$ cat config.mk
export PLATFORM = ihp-sg13g2
export DESIGN_NAME = mkds_cmd_master
export DESIGN_NICKNAME = d
export VERILOG_FILES = /design/src/rtl/mkds_cmd_master.sv
export SDC_FILE = /design/constraint.sdc
export NUM_CORES = 1
export LEC_CHECK = 0
export BUFFER_PORTS_ARGS = -buffer_cell sg13g2_buf_1
export CAP_MARGIN = 20
export CELL_PAD_IN_SITES_DETAIL_PLACEMENT = 1
export CELL_PAD_IN_SITES_GLOBAL_PLACEMENT = 2
export CORE_MARGIN = 20
export CORE_UTILIZATION = 38
export DETAILED_ROUTE_END_ITERATION = 8
export GPL_ROUTABILITY_DRIVEN = 0
export GPL_TIMING_DRIVEN = 0
export PLACE_DENSITY_LB_ADDON = 0.1
export SLEW_MARGIN = 20
export SYNTH_ARGS = -nofsm -noshare
export SYNTH_HDL_FRONTEND = slang
export SYNTH_SLANG_ARGS = --single-unit
$ cat constraint.sdc
create_clock -name CLK -period 3.6 [get_ports CLK]
set_input_delay 0.18 -clock CLK [delete_from_list [all_inputs] [get_ports CLK]]
set_output_delay 0.18 -clock CLK [all_outputs]
set_load 0.03 [all_outputs]
$ cat src/rtl/mkds_cmd_master.sv
// Command master for the MKDS decoder: turns host requests into timed
// 16-bit command words (setup, RW/RD strobe, hold) or a CLR pulse.
module mkds_cmd_master #(
  parameter int unsigned STROBE_LEN = 4,
  parameter int unsigned HOLD_LEN   = 2,
  parameter int unsigned CLR_LEN    = 3
) (
  input  logic        CLK,
  input  logic        CLR,
  input  logic        req_valid,
  output logic        req_ready,
  input  logic        req_clr,
  input  logic [4:0]  req_addr,
  input  logic [7:0]  req_data,
  output logic [15:0] data_out,
  output logic        done,
  output logic        err
);

  localparam logic [2:0] IDLE   = 3'd0;
  localparam logic [2:0] SETUP  = 3'd1;
  localparam logic [2:0] STROBE = 3'd2;
  localparam logic [2:0] HOLD   = 3'd3;
  localparam logic [2:0] CLEAR  = 3'd4;

  localparam logic [3:0]  STROBE_CNT = 4'(STROBE_LEN);
  localparam logic [3:0]  HOLD_CNT   = 4'(HOLD_LEN);
  localparam logic [3:0]  CLEAR_CNT  = 4'(CLR_LEN);
  localparam logic [4:0]  MAX_ADDR   = 5'd19;
  localparam logic [15:0] CLR_WORD   = 16'h8000;
  localparam int          STB_BIT    = 14;

  logic [2:0]  state_q, state_d;
  logic [3:0]  cnt_q, cnt_d;
  logic [15:0] data_d;
  logic        done_d, err_d, ready_d;
  logic        accept;

  // req_ready is a register, so accept never depends combinationally on itself.
  assign accept = req_valid & req_ready;

  always_comb begin
    // NOTE: every variable gets a default first so no latch is inferred on any path.
    state_d = state_q;
    cnt_d   = cnt_q;
    data_d  = data_out;
    done_d  = 1'b0;
    err_d   = 1'b0;

    case (state_q)
      IDLE: begin
        if (accept) begin
          if (req_clr) begin
            state_d = CLEAR;
            cnt_d   = CLEAR_CNT;
            data_d  = CLR_WORD;
          end else if (req_addr <= MAX_ADDR) begin
            state_d = SETUP;
            data_d  = {3'b000, req_addr, req_data};
          end else begin
            err_d   = 1'b1;
          end
        end
      end

      SETUP: begin
        state_d         = STROBE;
        cnt_d           = STROBE_CNT;
        data_d[STB_BIT] = 1'b1;
      end

      // Address and payload bits are never touched here, only bit 14.
      STROBE: begin
        if (cnt_q == 4'd1) begin
          state_d         = HOLD;
          cnt_d           = HOLD_CNT;
          data_d[STB_BIT] = 1'b0;
        end else begin
          cnt_d = cnt_q - 4'd1;
        end
      end

      HOLD: begin
        if (cnt_q == 4'd1) begin
          state_d = IDLE;
          cnt_d   = 4'd0;
          data_d  = 16'h0000;
          done_d  = 1'b1;
        end else begin
          cnt_d = cnt_q - 4'd1;
        end
      end

      CLEAR: begin
        if (cnt_q == 4'd1) begin
          state_d = IDLE;
          cnt_d   = 4'd0;
          data_d  = 16'h0000;
          done_d  = 1'b1;
        end else begin
          cnt_d = cnt_q - 4'd1;
        end
      end

      default: begin
        state_d = IDLE;
        cnt_d   = 4'd0;
        data_d  = 16'h0000;
      end
    endcase

    ready_d = (state_d == IDLE);
  end

  always_ff @(posedge CLK) begin
    // NOTE: non-blocking assignments so every register samples pre-edge values.
    if (CLR) begin
      state_q   <= IDLE;
      cnt_q     <= 4'd0;
      data_out  <= 16'h0000;
      done      <= 1'b0;
      err       <= 1'b0;
      req_ready <= 1'b0;
    end else begin
      state_q   <= state_d;
      cnt_q     <= cnt_d;
      data_out  <= data_d;
      done      <= done_d;
      err       <= err_d;
      req_ready <= ready_d;
    end
  end

endmodule

==> run summary, run 1 <==
Clock tree synthesis inserted a total of 5 buffers. The first detailed-routing pass took 4 iterations. Setup repair after global routing left no endpoint under its margin. The final-report hold violation count is 0.

The tools report the area of the core as 6170 um^2. Startpoint-to-endpoint class of the critical path: reg -> reg. The tools report the fraction of power consumed by the clock network as 19.2%. Cells with a size suffix above 1 make up 6.64% of the layout. Before CTS, the worst setup slack after placement is 1.75 ns. Clock-pin slew was measured on the worst setup and hold paths at 0.05 ns. The run gives 0.20 ns as the source-to-sink clock delay at the later pin of the worst-skew pair. The per-cell routed wire length works out to 23.7 um. At the pin with the least slew margin, the transition time is 0.318 ns. The logs give 0 for the count of final max-slew check failures and 0 ns for the setup TNS after final layout. For the total vias in the final route, the log shows 1188. On the final layout, the worst clock skew is 0.00224 ns. For this run, the top clock speed supported by timing is 542 MHz. The type of element launching the critical path was a flop. Internal power comes to 0.000496 W. The delay of the slowest cell on the worst path works out to 0.23 ns. The worst min-delay path class is in -> reg. The fraction of synthesized cell area taken by the top area cell type came out at 48.2%. Kind of cell with the highest combined delay on the critical path: buffers and inverters.

Net switching is 20.5% of the power. The floorplan has 20 rows. The max-fanout violation count came out at 0. Global-route total usage across every layer: 5.35%.

In this run the clock root is driven by a sg13g2_buf_4. The logs give 8.44% for the Metal3 routing resource usage after global routing and 0 for the number of antenna violations at the first check in global routing. For the count of unique library cells instantiated by Yosys, the log shows 32. The diode insertion count for antenna repair was 0. Die area: 14800 um^2. Hold is met by 0.170 ns.

The count of buffers added on input and output ports is 34. Global routing used 0.0325% of the available Metal4 tracks. Part of the total power dissipated in sequential elements: 64.8%.

The multi-input combinational cells in the finished layout cover a total of 1170 um^2. The run finished with clean final reports. The number of nets in the finished design is 242. The slowest stage of the critical path belongs to the cell sg13g2_buf_1.

Average vias per placed instance: 5.26. In this run, post-CTS hold repair placed 0 buffers. Entering global routing, the biggest net connects 9 pins. During I/O placement, the number of pins put on the boundary was 36. The area growth from synthesis to layout is 22.1%.

A synthesized cell averages 16.6 um^2. In this run the remaining antenna-violating nets after routing total 0. The floorplan step set the die width to 122 um. The layer flagged by global routing as most heavily used is Metal2. The H-tree generated during clock tree synthesis spans 2 levels. The initial utilization of the core area, before any placement, comes to 41.2%. The worst path uses 51.2% of the clock period. Signal arrival time at the worst endpoint: 1.93 ns. After legalization and detailed placement, the total HPWL measured 4410 um. The worst setup path is captured at a flop. For this run, the register share of the synthesized area comes to 48.2%. The post-route Metal2 wirelength was 2880 um; the maximum net fanout on the critical path was 8.

The power density over the cells is 201 nW/um^2. After synthesis, the cell types taking the most area are sg13g2_dfrbpq_1, sg13g2_mux2_1, sg13g2_and2_1. The worst pin sits at a relative slew slack of 87.3%. The number of clock sinks came out at 25. The signal on the critical path passes through buf_8 -> buf_1 -> nor3_2 -> nor2b_1 -> a221oi_1 -> o21ai_1 -> buf_8 -> buf_1 -> mux2_1.

VDD sags by at most 0.918 mV. The design received a total of 0 well taps at floorplan. In this run, post-CTS repair resized a total of 0 instances.

Across the run, the number of max-cap violations was 0. The net switching power of the design is 0.000128 W. Per report_power, the combinational group accounts for 16.0% of the total. At the worst endpoint, the required time is 3.68 ns.

The post-synthesis instance area was 2540 um^2. Summed over all cells, the static leakage comes to 181 nW. The number of buffers and inverters on the critical path is 4. For this run the aggregate overflow at the end of global routing stands at 0. Detailed routing placed a total of 90 um of wire on Metal4.

Fill cells in the final layout number 452. The total power of the final layout was 0.000624 W. The synthesized design spends more area on one cell type than any other, namely sg13g2_dfrbpq_1.

Buffers added to address setup during post-CTS repair amount to 0. The sequential cells in the finished layout cover a total of 1220 um^2. The minimum period implied by the final worst setup slack was 1.84 ns. TritonCTS built the clock tree. Cells fill 50.3% of the core in the end. The number of standard cells after synthesis was 153. Leaving out fill and tap cells, the most frequent cell in the layout is sg13g2_buf_1.

In the layout the commonest cells are sg13g2_buf_1, sg13g2_dfrbpq_1, sg13g2_tiehi. The worst setup slack after layout was 1.76 ns. First-pass GRT wire length: 8650 um.

The synthesized flop and latch total came out at 25. Leading register cell type out of synthesis: sg13g2_dfrbpq_1. After detailed routing, the number of remaining DRC violations is 0. Setup violations remaining at the end of the flow were counted as 0.

The die is 122 um tall. Summed over all nets, wire length on Metal3 after detailed routing comes to 2380 um. The tools report the wire length after detailed routing as 5350 um.

The via count of the first global-routing pass was 1370. Global routing consumed, on the Metal2 layer, 13.5% of the routing resources. The number of violations reported at the end of detailed-routing iteration 0 was 73.

The logs give 1 for the number of warnings printed during yosys synthesis and 2 for the number of buffers on the longest clock path.
layout make-up:
cell class | instances | area share (%)
sequential | 25 | 39.5
multi-input combinational | 111 | 37.7
timing repair buffer | 41 | 9.60
tie | 26 | 6.09
buffer | 9 | 3.16
clock buffer | 5 | 2.34
inverter | 6 | 1.05
clock inverter | 3 | 0.527
per-layer routing:
metal | up-vias | part of all wire, %
Metal4 | 0 | 1.7
Metal1 | 650 | -
Metal3 | 20 | 44
Metal5 | - | 0
Metal2 | 518 | 54
synth_stat cells (all sizes together) (3+ instances only):
| cell | n |
|---|---|
| dfrbpq | 25 |
| nand4 | 3 |
| nor2b | 16 |
| mux2 | 13 |
| and2 | 16 |
| a21oi | 10 |
| nor2 | 9 |
| nand2b | 4 |
| o21ai | 8 |
| nor3 | 6 |
| nand2 | 9 |
| nand3 | 4 |
| inv | 6 |
| buf | 9 |
worst paths after layout:
check | startpoint | to | slack [ns] | depth (start not counted)
max reg2reg | state_q[0]$_SDFF_PP0_ | data_out[0]$_SDFFE_PP0P_ | 1.76 | 9
min reg2reg | req_ready$_SDFF_PP0_ | err$_SDFF_PP0_ | 0.33 | 2
min | req_valid | err$_SDFF_PP0_ | 0.17 | 3
max | state_q[0]$_SDFF_PP0_ | data_out[0]$_SDFFE_PP0P_ | 1.76 | 9
power by group through the flow:
stage	clock [W]	sequential (W)	combinational, W
6_report	0.000120	0.000404	0.0000995
5_1_grt	0.000136	0.000406	0.000109
4_1_cts	0.000124	0.000404	0.000101
3_5_place_dp	0	0.000410	0.0000998
3_3_place_gp	0	0.000409	0.0000956
2_1_floorplan	0	0.000417	0.0000646
worst reg2reg max path, stage by stage (launching register included):
cell and delay, ns:
sg13g2_dfrbpq_1 0.20, sg13g2_buf_8 0.08, sg13g2_buf_1 0.15, sg13g2_nor3_2 0.17
sg13g2_nor2b_1 0.16, sg13g2_a221oi_1 0.15, sg13g2_o21ai_1 0.19, sg13g2_buf_8 0.16
sg13g2_buf_1 0.23, sg13g2_mux2_1 0.23
logic make-up (layout without fill, tap and decap cells):
family	Yosys count	after routing	share of synthesized area, %
muxes	13	13	9.50
xor gates and xnor gates	3	3	1.71
buffers and inverters	15	64	5.14
and+or+nand+nor	72	72	25.9
AOI/OAI and AO/OA	23	23	9.00
DFF	25	25	48.2
other	2	26	0.571
metrics by stage:
step                area (um^2)  cells
floorplan                  2710    177
global placement           2960    211
detailed placement         3010    218
CTS                        3100    226
global route               3100    226
finish                     3100    226
sequential cells by signal, summed over array words and instances (netlist names):
signal / flops
data_out: 15
req_ready: 1
state_q: 3
cnt_q: 4
done: 1
err: 1
Power figures use the tool's default switching activity.
==> inputs of run 2 (changes only) <==
--- a/config.mk
+++ b/config.mk
@@ -5,12 +5,13 @@
 export SDC_FILE = /design/constraint.sdc
 export NUM_CORES = 1
 export LEC_CHECK = 0
+export ABC_AREA = 1
 export BUFFER_PORTS_ARGS = -buffer_cell sg13g2_buf_1
 export CAP_MARGIN = 20
 export CELL_PAD_IN_SITES_DETAIL_PLACEMENT = 1
 export CELL_PAD_IN_SITES_GLOBAL_PLACEMENT = 2
 export CORE_MARGIN = 20
-export CORE_UTILIZATION = 38
+export CORE_UTILIZATION = 30
 export DETAILED_ROUTE_END_ITERATION = 8
 export GPL_ROUTABILITY_DRIVEN = 0
 export GPL_TIMING_DRIVEN = 0
==> constraint.sdc (replaced) <==
create_clock -name CLK -period 1.49 [get_ports CLK]
set_input_delay 0.0745 -clock CLK [delete_from_list [all_inputs] [get_ports CLK]]
set_output_delay 0.0745 -clock CLK [all_outputs]
set_load 0.03 [all_outputs]
==> run 2 against run 1 <==
Effect of this change:
- non-clock buffer count down 1
- die area rose by 20%
- combinational power rose to 11 times the previous value
- register-to-register slack worse by 1.6 ns
- synthesized cell count grew 22%
- maximum frequency grew 42%
- worst hold slack worse by 0.11 ns
- clock skew is 0.0053 ns higher
- sequential share of layout area decreased by 1.2 points
- sequential power increased to 3.3 times the previous value
- critical endpoint is now data_out[5]$_SDFFE_PP0P_
==> run summary, run 2 <==
The max-fanout violation count came out at 0 (unchanged). Total power of the final layout: 0.00275 W (was 0.000624 W). The number of flip-flops under the largest register name is 15 (unchanged), and the worst setup slack after placement is 0.0652 ns (was 1.75 ns). The static leakage was 309 nW (was 181 nW); the number of buffer cells added on primary ports was 34 (unchanged). The count of filler cells inserted in the layout is 668 (was 452). The number of nets in the finished design is 276 (was 242), and the source-to-sink clock delay at the later pin of the worst-skew pair is 0.20 ns (about the same). The site row count was 24 (was 20). Count of unique library cells instantiated by Yosys: 25 (was 32). The area taken by flip-flops and latches is 1220 um^2 (unchanged).

The minimum period implied by the final worst setup slack was 1.30 ns (was 1.84 ns); the setup TNS after final layout was 0 ns (unchanged). The maximum clock frequency is 768 MHz (was 542 MHz). Setup repair after global routing left no endpoint under its margin. TritonCTS built the clock tree. The power density over the cells is 859 nW/um^2 (was 201 nW/um^2), and the synthesized flop and latch total is 25 (unchanged). The total number of H-tree levels is 2 (unchanged), and the post-CTS clock slew at the launch and capture registers of the worst setup and hold paths is 0.06 ns (was 0.05 ns). The global-route total usage across every layer is 4.61% (was 5.35%), and the synthesis-to-finish area growth is 21.8% (was 22.1%). The leading register cell type out of synthesis is sg13g2_dfrbpq_1 (unchanged). The number of failing setup endpoints in the final timing report came out at 0 (unchanged). The first-pass GRT wire length was 9020 um (was 8650 um); the area of the core was 8450 um^2 (was 6170 um^2).

The cell type with the largest total area after synthesis is sg13g2_dfrbpq_1 (unchanged). The run gives 0 (unchanged) as the remaining global-route overflow. The flow ran to the end, and the final reports show no timing, DRC or antenna violations. The most common cell in the netlist is sg13g2_nand2_1 (was sg13g2_dfrbpq_1). Per-cell routed wire length: 22.0 um (was 23.7 um). For the number of buffers created by CTS, the log shows 5 (unchanged). Top library cells by usage in the layout, fill and taps aside: sg13g2_buf_1, sg13g2_nand2_1, sg13g2_nor2_1, sg13g2_dfrbpq_1, sg13g2_tiehi (was sg13g2_buf_1, sg13g2_dfrbpq_1, sg13g2_tiehi). The fraction of synthesized cell area taken by the top area cell type is 46.6% (was 48.2%), and the share of the core filled with cells is 37.9% (was 50.3%). The number of placed I/O pins is 36 (unchanged). The run gives 1.58 ns (was 3.68 ns) as the required time at the worst-slack endpoint. The average vias per placed instance is 4.93 (was 5.26). The final-layout worst hold slack was 0.0568 ns (was 0.170 ns); the die area was 17800 um^2 (was 14800 um^2). The startpoint-to-endpoint class of the critical path is reg -> reg (unchanged). The part of the total power dissipated in sequential elements is 48.4% (was 64.8%).

Top Registers: data_out (15), cnt_q (4), state_q (3) (unchanged). The relative slew slack was 91.3% (was 87.3%); the share of the clock period used by the worst path after layout was 87.4% (was 51.2%). Post-synthesis instance area: 2630 um^2 (was 2540 um^2). The run gives 0 (unchanged) as the count of nets left with antenna violations after detail routing. Number of standard cells after synthesis: 186 (was 153). Maximum number of pins on one net before global-route repair: 9 (unchanged). The worst min-delay path class was in -> reg (unchanged). Cells taking the most area after synthesis: sg13g2_dfrbpq_1, sg13g2_nand2_1, sg13g2_nor2_1 (was sg13g2_dfrbpq_1, sg13g2_mux2_1, sg13g2_and2_1). The run gives 10.7% (was 19.2%) as the fraction of power consumed by the clock network.

The clock tree root buffer cell was sg13g2_buf_4 (unchanged). The register with the most flip-flops was data_out (unchanged). Top cells by count, synth: sg13g2_nand2_1, sg13g2_dfrbpq_1, sg13g2_nor2_1, sg13g2_nand3_1, sg13g2_inv_1 (was sg13g2_dfrbpq_1, sg13g2_and2_1, sg13g2_nor2b_1, sg13g2_a21oi_1, sg13g2_mux2_1).

The combinational share of power is 40.8% (was 16.0%), and the final-report hold violation count is 0 (unchanged). The number of warnings printed during yosys synthesis is 1 (unchanged). For the count of max-cap constraint violations, the log shows 0 (unchanged). The switching part of the total power was 35.1% (was 20.5%); the total area of multi-input combinational cells was 1170 um^2 (about the same).

The pin slew with the least headroom to its limit was 0.218 ns (was 0.318 ns); the number of buffers added to fix hold violations after cts was 0 (unchanged). The maximum net fanout on the critical path is 8 (unchanged). The tools report the type of element launching the critical path as a flop (unchanged). The sequential area share after synthesis is 46.6% (was 48.2%), and the final HPWL from detailed placement is 4630 um (was 4410 um).

Width of the chip: 134 um (was 122 um). The tools report the number of search-and-repair iterations in the first detailed-routing pass as 3 (was 4). The delay of the slowest cell on the worst path is 0.25 ns (was 0.23 ns), and the net switching power of the design is 0.000965 W (was 0.000128 W). The cell at the slowest stage of the critical path was sg13g2_dfrbpq_1 (was sg13g2_buf_1). The tools report the endpoint class of the critical path as a flop (unchanged). The logs give 0.00178 W (was 0.000496 W) for the internal cell power and 0 (unchanged) for the number of antenna violations at the first check in global routing. The effective utilization at floorplan is 31.1% (was 41.2%), and the number of violations reported at the end of detailed-routing iteration 0 is 29 (was 73). Cells traversed along the worst timing path: nand2_2 -> nor2_2 -> a21oi_2 -> nor2_2 -> buf_2 -> buf_8 -> buf_1 -> nand3_1 -> nor2b_1 (was buf_8 -> buf_1 -> nor3_2 -> nor2b_1 -> a221oi_1 -> o21ai_1 -> buf_8 -> buf_1 -> mux2_1). The mean instance size in the synthesized netlist was 14.1 um^2 (was 16.6 um^2).

For the number of clock sinks, the log shows 25 (unchanged). The run gives 0 (unchanged) as the number of tap instances. The fraction of final layout cells with drive strength greater than 1 is 13.5% (was 6.64%), and the wire length after detailed routing is 5710 um (was 5350 um). The logs give 0 (unchanged) for the diode insertion count for antenna repair and 0.00756 ns (was 0.00224 ns) for the clock skew. The run gives 1.39 ns (was 1.93 ns) as the signal arrival time at the worst endpoint. The die height was 134 um (was 122 um); the number of buffers on the longest clock path was 2 (unchanged). Counting stages on the worst path, the most repeated cell is sg13g2_nor2_2.

The run gives 0 (unchanged) as the count of final max-slew check failures. Most common cell after layout, fill and taps aside: sg13g2_buf_1 (unchanged). The logs give 1281 (was 1188) for the total vias in the final route and 1443 (was 1370) for the via count of the first global-routing pass.

The tools report the worst setup slack after layout as 0.188 ns (was 1.76 ns). For the worst ir drop on vdd, the log shows 5.09 mV (was 0.918 mV). The run gives 0 (unchanged) as the post-detailed-route DRC marker count.
==> run 2: changes by cell type after synthesis, moves of 11 or more <==
cell / change
sg13g2_nor2_1: +17
sg13g2_nand2_1: +32
sg13g2_inv_1: +11
sg13g2_nand3_1: +15
sg13g2_and2_1: -15
sg13g2_nor2b_1: -12
==> run 2: final cells by class <==
type,count,share of cell area (%)
sequential,25,38.3
multi-input combinational,132,36.5
timing repair buffer,42,9.64
tie,26,5.90
inverter,20,3.57
buffer,7,3.35
clock buffer,5,2.27
clock inverter,3,0.510
==> run 2: metrics by stage <==
stage	cell area, um^2	cells
3_3_place_gp	3050	244
4_1_cts	3200	260
5_1_grt	3200	260
6_report	3200	260
2_1_floorplan	2800	210
3_5_place_dp	3110	252
==> run 2: path summary, 6_finish.rpt <==
kind / start / endpoint / slack (ns) / cells past startpoint
setup / recovery: cnt_q[0]$_SDFFE_PP0P_ / data_out[5]$_SDFFE_PP0P_ / 0.19 / 9
hold / removal: req_valid / err$_SDFF_PP0_ / 0.06 / 3
setup reg to reg: cnt_q[0]$_SDFFE_PP0P_ / data_out[5]$_SDFFE_PP0P_ / 0.19 / 9
hold reg to reg: data_out[3]$_SDFFE_PP0P_ / data_out[3]$_SDFFE_PP0P_ / 0.28 / 2
==> run 2: metal layers <==
metal / GRT usage (%) / wire, um
Metal2: 10.8 / 3030
Metal3: 7.98 / 2660
Metal4: 0 / 18
Metal5: 0 / 0
==> run 2: power by group through the flow <==
stage          combinational (W)  sequential, W  clock [W]
2_1_floorplan           0.000668        0.00151          0
3_3_place_gp             0.00112        0.00135          0
3_5_place_dp             0.00115        0.00135          0
4_1_cts                  0.00115        0.00133   0.000316
5_1_grt                  0.00126        0.00135   0.000342
6_report                 0.00112        0.00133   0.000295
==> run 2: repair_timing <==
item,4_1_cts,5_1_grt
endpoints found under the setup margin,0,9
setup buffers,0,0
gates resized for setup,0,2
hold endpoints to repair,0,0
==> run 2: cell families (layout without fill, tap and decap cells) <==
family | after synthesis | in the layout | share of synthesized area [%]
AOI/OAI and AO/OA | 26 | 26 | 10.7
other | 2 | 26 | 0.552
buffers and inverters | 27 | 77 | 8.43
xor gates and xnor gates | 2 | 2 | 1.10
DFF | 25 | 25 | 46.6
and+or+nand+nor | 104 | 104 | 32.6
==> run 2: worst max-delay path: cells and delay by family (launching register included) <==
family,cells,cell delay [ns]
AOI/OAI and AO/OA,1,0.05
buffers and inverters,3,0.42
DFF,1,0.25
and+or+nand+nor,5,0.47
==> inputs of run 3 (changes only) <==
==> constraint.sdc (replaced) <==
create_clock -name CLK -period 1.13 [get_ports CLK]
set_input_delay 0.0565 -clock CLK [delete_from_list [all_inputs] [get_ports CLK]]
set_output_delay 0.0565 -clock CLK [all_outputs]
set_load 0.03 [all_outputs]
==> run 3 against run 2 <==
Effect of this change:
- the flow now finishes with violations (negative setup slack)
- total power up 44%
- cell area up 12%
- sequential power up 32%
- combinational power up 62%
- critical path type unchanged
- largest power group is now combinational logic
==> run summary, run 3 (synthesis gave the netlist of run 2 again) <==
For the max-fanout violation count, the log shows 0 (unchanged). For the fraction of power consumed by the clock network, the log shows 9.9% (was 10.7%). The tools report the relative slew slack as 91.8% (was 91.3%). The endpoint class of the critical path was a flop (unchanged).

For the area taken by flip-flops and latches, the log shows 1240 um^2 (was 1220 um^2). The tools report the worst ir drop on vdd as 7.53 mV (was 5.09 mV). For the worst setup slack after layout, the log shows -0.0128 ns (was 0.188 ns). The number of standard cells in the layout, taps in and fillers out came out at 286 (was 260). Count of final max-slew check failures: 0 (unchanged). The final reports fail on negative setup slack. The net switching power of the design came out at 0.00137 W (was 0.000965 W). The pin slew with the least headroom to its limit was 0.205 ns (was 0.218 ns). The maximum net fanout on the critical path is 4 (was 8), and the number of clock sinks is 25 (unchanged). The total placed cells including tap cells was 252 (unchanged); the width of the chip was 134 um (unchanged). The static leakage was 289 nW (was 309 nW); the internal cell power was 0.00260 W (was 0.00178 W). Cell at the slowest stage of the critical path: sg13g2_dfrbpq_2 (was sg13g2_dfrbpq_1).

Cells traversed along the worst timing path: buf_1 -> nand3_1 -> a21oi_2 -> nor2_2 -> buf_1 -> buf_2 -> buf_1 -> buf_2 -> nand3_1 -> nand2_1 -> nor2_1 (was nand2_2 -> nor2_2 -> a21oi_2 -> nor2_2 -> buf_2 -> buf_8 -> buf_1 -> nand3_1 -> nor2b_1). The run gives 36 (unchanged) as the number of placed I/O pins. The signal arrival time at the worst endpoint was 1.23 ns (was 1.39 ns). Minimum period implied by the final worst setup slack: 1.14 ns (was 1.30 ns). The tools report the via count of the first global-routing pass as 1478 (was 1443). The switching part of the total power was 34.4% (was 35.1%); the Metal4 wirelength from detailed routing was 26 um (was 18 um). The delay of the slowest cell on the worst path is 0.23 ns (was 0.25 ns). The count of nets left with antenna violations after detail routing is 0 (unchanged), and the sum of buffers and inverters on the critical path is 5 (was 3). The most frequent cell on the critical path was sg13g2_buf_1 (was sg13g2_nor2_2).

The source-to-sink clock delay at the later pin of the worst-skew pair came out at 0.20 ns (about the same). The run gives 17800 um^2 (unchanged) as the die area. Clock tree root buffer cell: sg13g2_buf_4 (unchanged). Number of failing setup endpoints in the final timing report: 6 (was 0). The die height is 134 um (unchanged), and the clock skew is 0.00741 ns (was 0.00756 ns). The logs give 3450 um (was 3030 um) for the post-route Metal2 wirelength and 2 (unchanged) for the number of buffers on the longest clock path. The tools report the remaining global-route overflow as 0 (unchanged).

The share of the clock period used by the worst path after layout was 101% (was 87.4%). Type of element launching the critical path: a flop (unchanged). For the total vias in the final route, the log shows 1386 (was 1281).

Total number of H-tree levels: 2 (unchanged). The average vias per placed instance was 4.85 (was 4.93). The most common cell after layout, fill and taps aside was sg13g2_buf_1 (unchanged).

The total area of multi-input combinational cells is 1180 um^2 (was 1170 um^2). The logs give 9 (unchanged) for the maximum number of pins on one net before global-route repair and 0 (unchanged) for the number of buffers added to fix hold violations after cts. The number of search-and-repair iterations in the first detailed-routing pass came out at 4 (was 3). The post-CTS clock slew at the launch and capture registers of the worst setup and hold paths is 0.06 ns (about the same), and the fraction of final layout cells with drive strength greater than 1 is 19.2% (was 13.5%).

The number of violations reported at the end of detailed-routing iteration 0 came out at 33 (was 29). Setup repair after global routing could not meet its margin everywhere. The Metal3 wire length came out at 2680 um (was 2660 um).

The logs give 4.85% (was 4.61%) for the global-route total usage across every layer and 0 (unchanged) for the number of tap instances. The maximum clock frequency was 875 MHz (was 768 MHz); the number of flip-flops under the largest register name was 15 (unchanged). The worst min-delay path class is in -> reg (unchanged).

The register with the most flip-flops was data_out (unchanged). The kind of cell with the highest combined delay on the critical path is buffers and inverters (was simple AND/OR/NAND/NOR gates). The logs give -0.0512 ns (was 0 ns) for the setup TNS after final layout and 5 (unchanged) for the number of buffers created by CTS. The per-cell routed wire length came out at 21.5 um (was 22.0 um).

The worst setup slack after placement was -0.295 ns (was 0.0652 ns). The logs give 0 (unchanged) for the post-detailed-route DRC marker count and 0 (unchanged) for the diode insertion count for antenna repair. The number of buffer cells added on primary ports was 34 (unchanged). Combinational share of power: 45.7% (was 40.8%). The run finished, with violations left. The startpoint-to-endpoint class of the critical path is reg -> reg (unchanged). The first-pass GRT wire length was 9440 um (was 9020 um); the required time at the worst-slack endpoint was 1.21 ns (was 1.58 ns).

The site row count is 24 (unchanged), and the synthesis-to-finish area growth is 35.9% (was 21.8%). The power density over the cells was 1110 nW/um^2 (was 859 nW/um^2); the effective utilization at floorplan was 31.1% (unchanged). The count of filler cells inserted in the layout is 665 (was 668).

Top library cells by usage in the layout, fill and taps aside: sg13g2_buf_1, sg13g2_nand2_1, sg13g2_tiehi (was sg13g2_buf_1, sg13g2_nand2_1, sg13g2_nor2_1, sg13g2_dfrbpq_1, sg13g2_tiehi). Part of the total power dissipated in sequential elements: 44.5% (was 48.4%). The final HPWL from detailed placement was 4630 um (unchanged); the count of max-cap constraint violations was 0 (unchanged). Top Registers: data_out (15), cnt_q (4), state_q (3) (unchanged). The wire length after detailed routing was 6160 um (was 5710 um). The number of nets in the finished design was 302 (was 276); the number of antenna violations at the first check in global routing was 0 (unchanged). TritonCTS built the clock tree. The final-report hold violation count is 0 (unchanged), and the area of the core is 8450 um^2 (unchanged).
==> run 3: cell count changes in the layout (fill, tap and decap cells not counted), sizes merged <==
cell | previous run | this run
buf | 54 | 80
==> run 3: worst min-delay path, cell delays in order <==
cell and delay [ns]:
sg13g2_buf_1 0.06, sg13g2_nand2_2 0.04, sg13g2_nor3_1 0.04
==> run 3: timing repair <==
| action | CTS | global route |
|---|---|---|
| pin swaps | 8 | 14 |
| setup endpoints to repair | 14 | 15 |
| setup buffers | 14 | 13 |
| gates resized for setup | 19 | 17 |
==> run 3: cell type report <==
cell class | count | share of cell area, %
timing repair buffer | 68 | 17.6
inverter | 20 | 3.20
multi-input combinational | 132 | 33.0
clock inverter | 3 | 0.457
tie | 26 | 5.28
sequential | 25 | 34.6
clock buffer | 5 | 2.03
buffer | 7 | 3.86
==> run 3: path summary, 6_finish.rpt <==
| path | start | endpoint | slack [ns] | depth (start not counted) |
|---|---|---|---|---|
| worst max-delay path | state_q[1]$_SDFF_PP0_ | data_out[2]$_SDFFE_PP0P_ | -0.01 | 11 |
| worst min-delay path | req_valid | err$_SDFF_PP0_ | 0.04 | 3 |
| worst max register to register | state_q[1]$_SDFF_PP0_ | data_out[2]$_SDFFE_PP0P_ | -0.01 | 11 |
| worst min register to register | data_out[3]$_SDFFE_PP0P_ | data_out[3]$_SDFFE_PP0P_ | 0.28 | 2 |
==> run 3: routing by layer <==
layer	share of wire [%]	track usage (%)
Metal5	0	0
Metal4	0.42	0
Metal3	44	7.98
Metal2	56	11.9
==> run 3: through the flow <==
stage               util, %  hold WS [ns]  instance area [um^2]  power [W]
floorplan                 -         0.109                  2800    0.00287
global placement       36.1         0.249                  3050    0.00325
detailed placement     36.8         0.253                  3110    0.00329
CTS                    39.8        0.0378                  3370    0.00384
global route           42.3        0.0450                  3570    0.00425
finish                 42.3        0.0370                  3570    0.00397
==> run 3: power groups by stage <==
stage,clock [W],sequential [W],combinational (W)
2_1_floorplan,0,0.00199,0.000881
3_3_place_gp,0,0.00178,0.00148
3_5_place_dp,0,0.00178,0.00151
4_1_cts,0.000417,0.00176,0.00166
5_1_grt,0.000451,0.00179,0.00201
6_report,0.000392,0.00176,0.00181
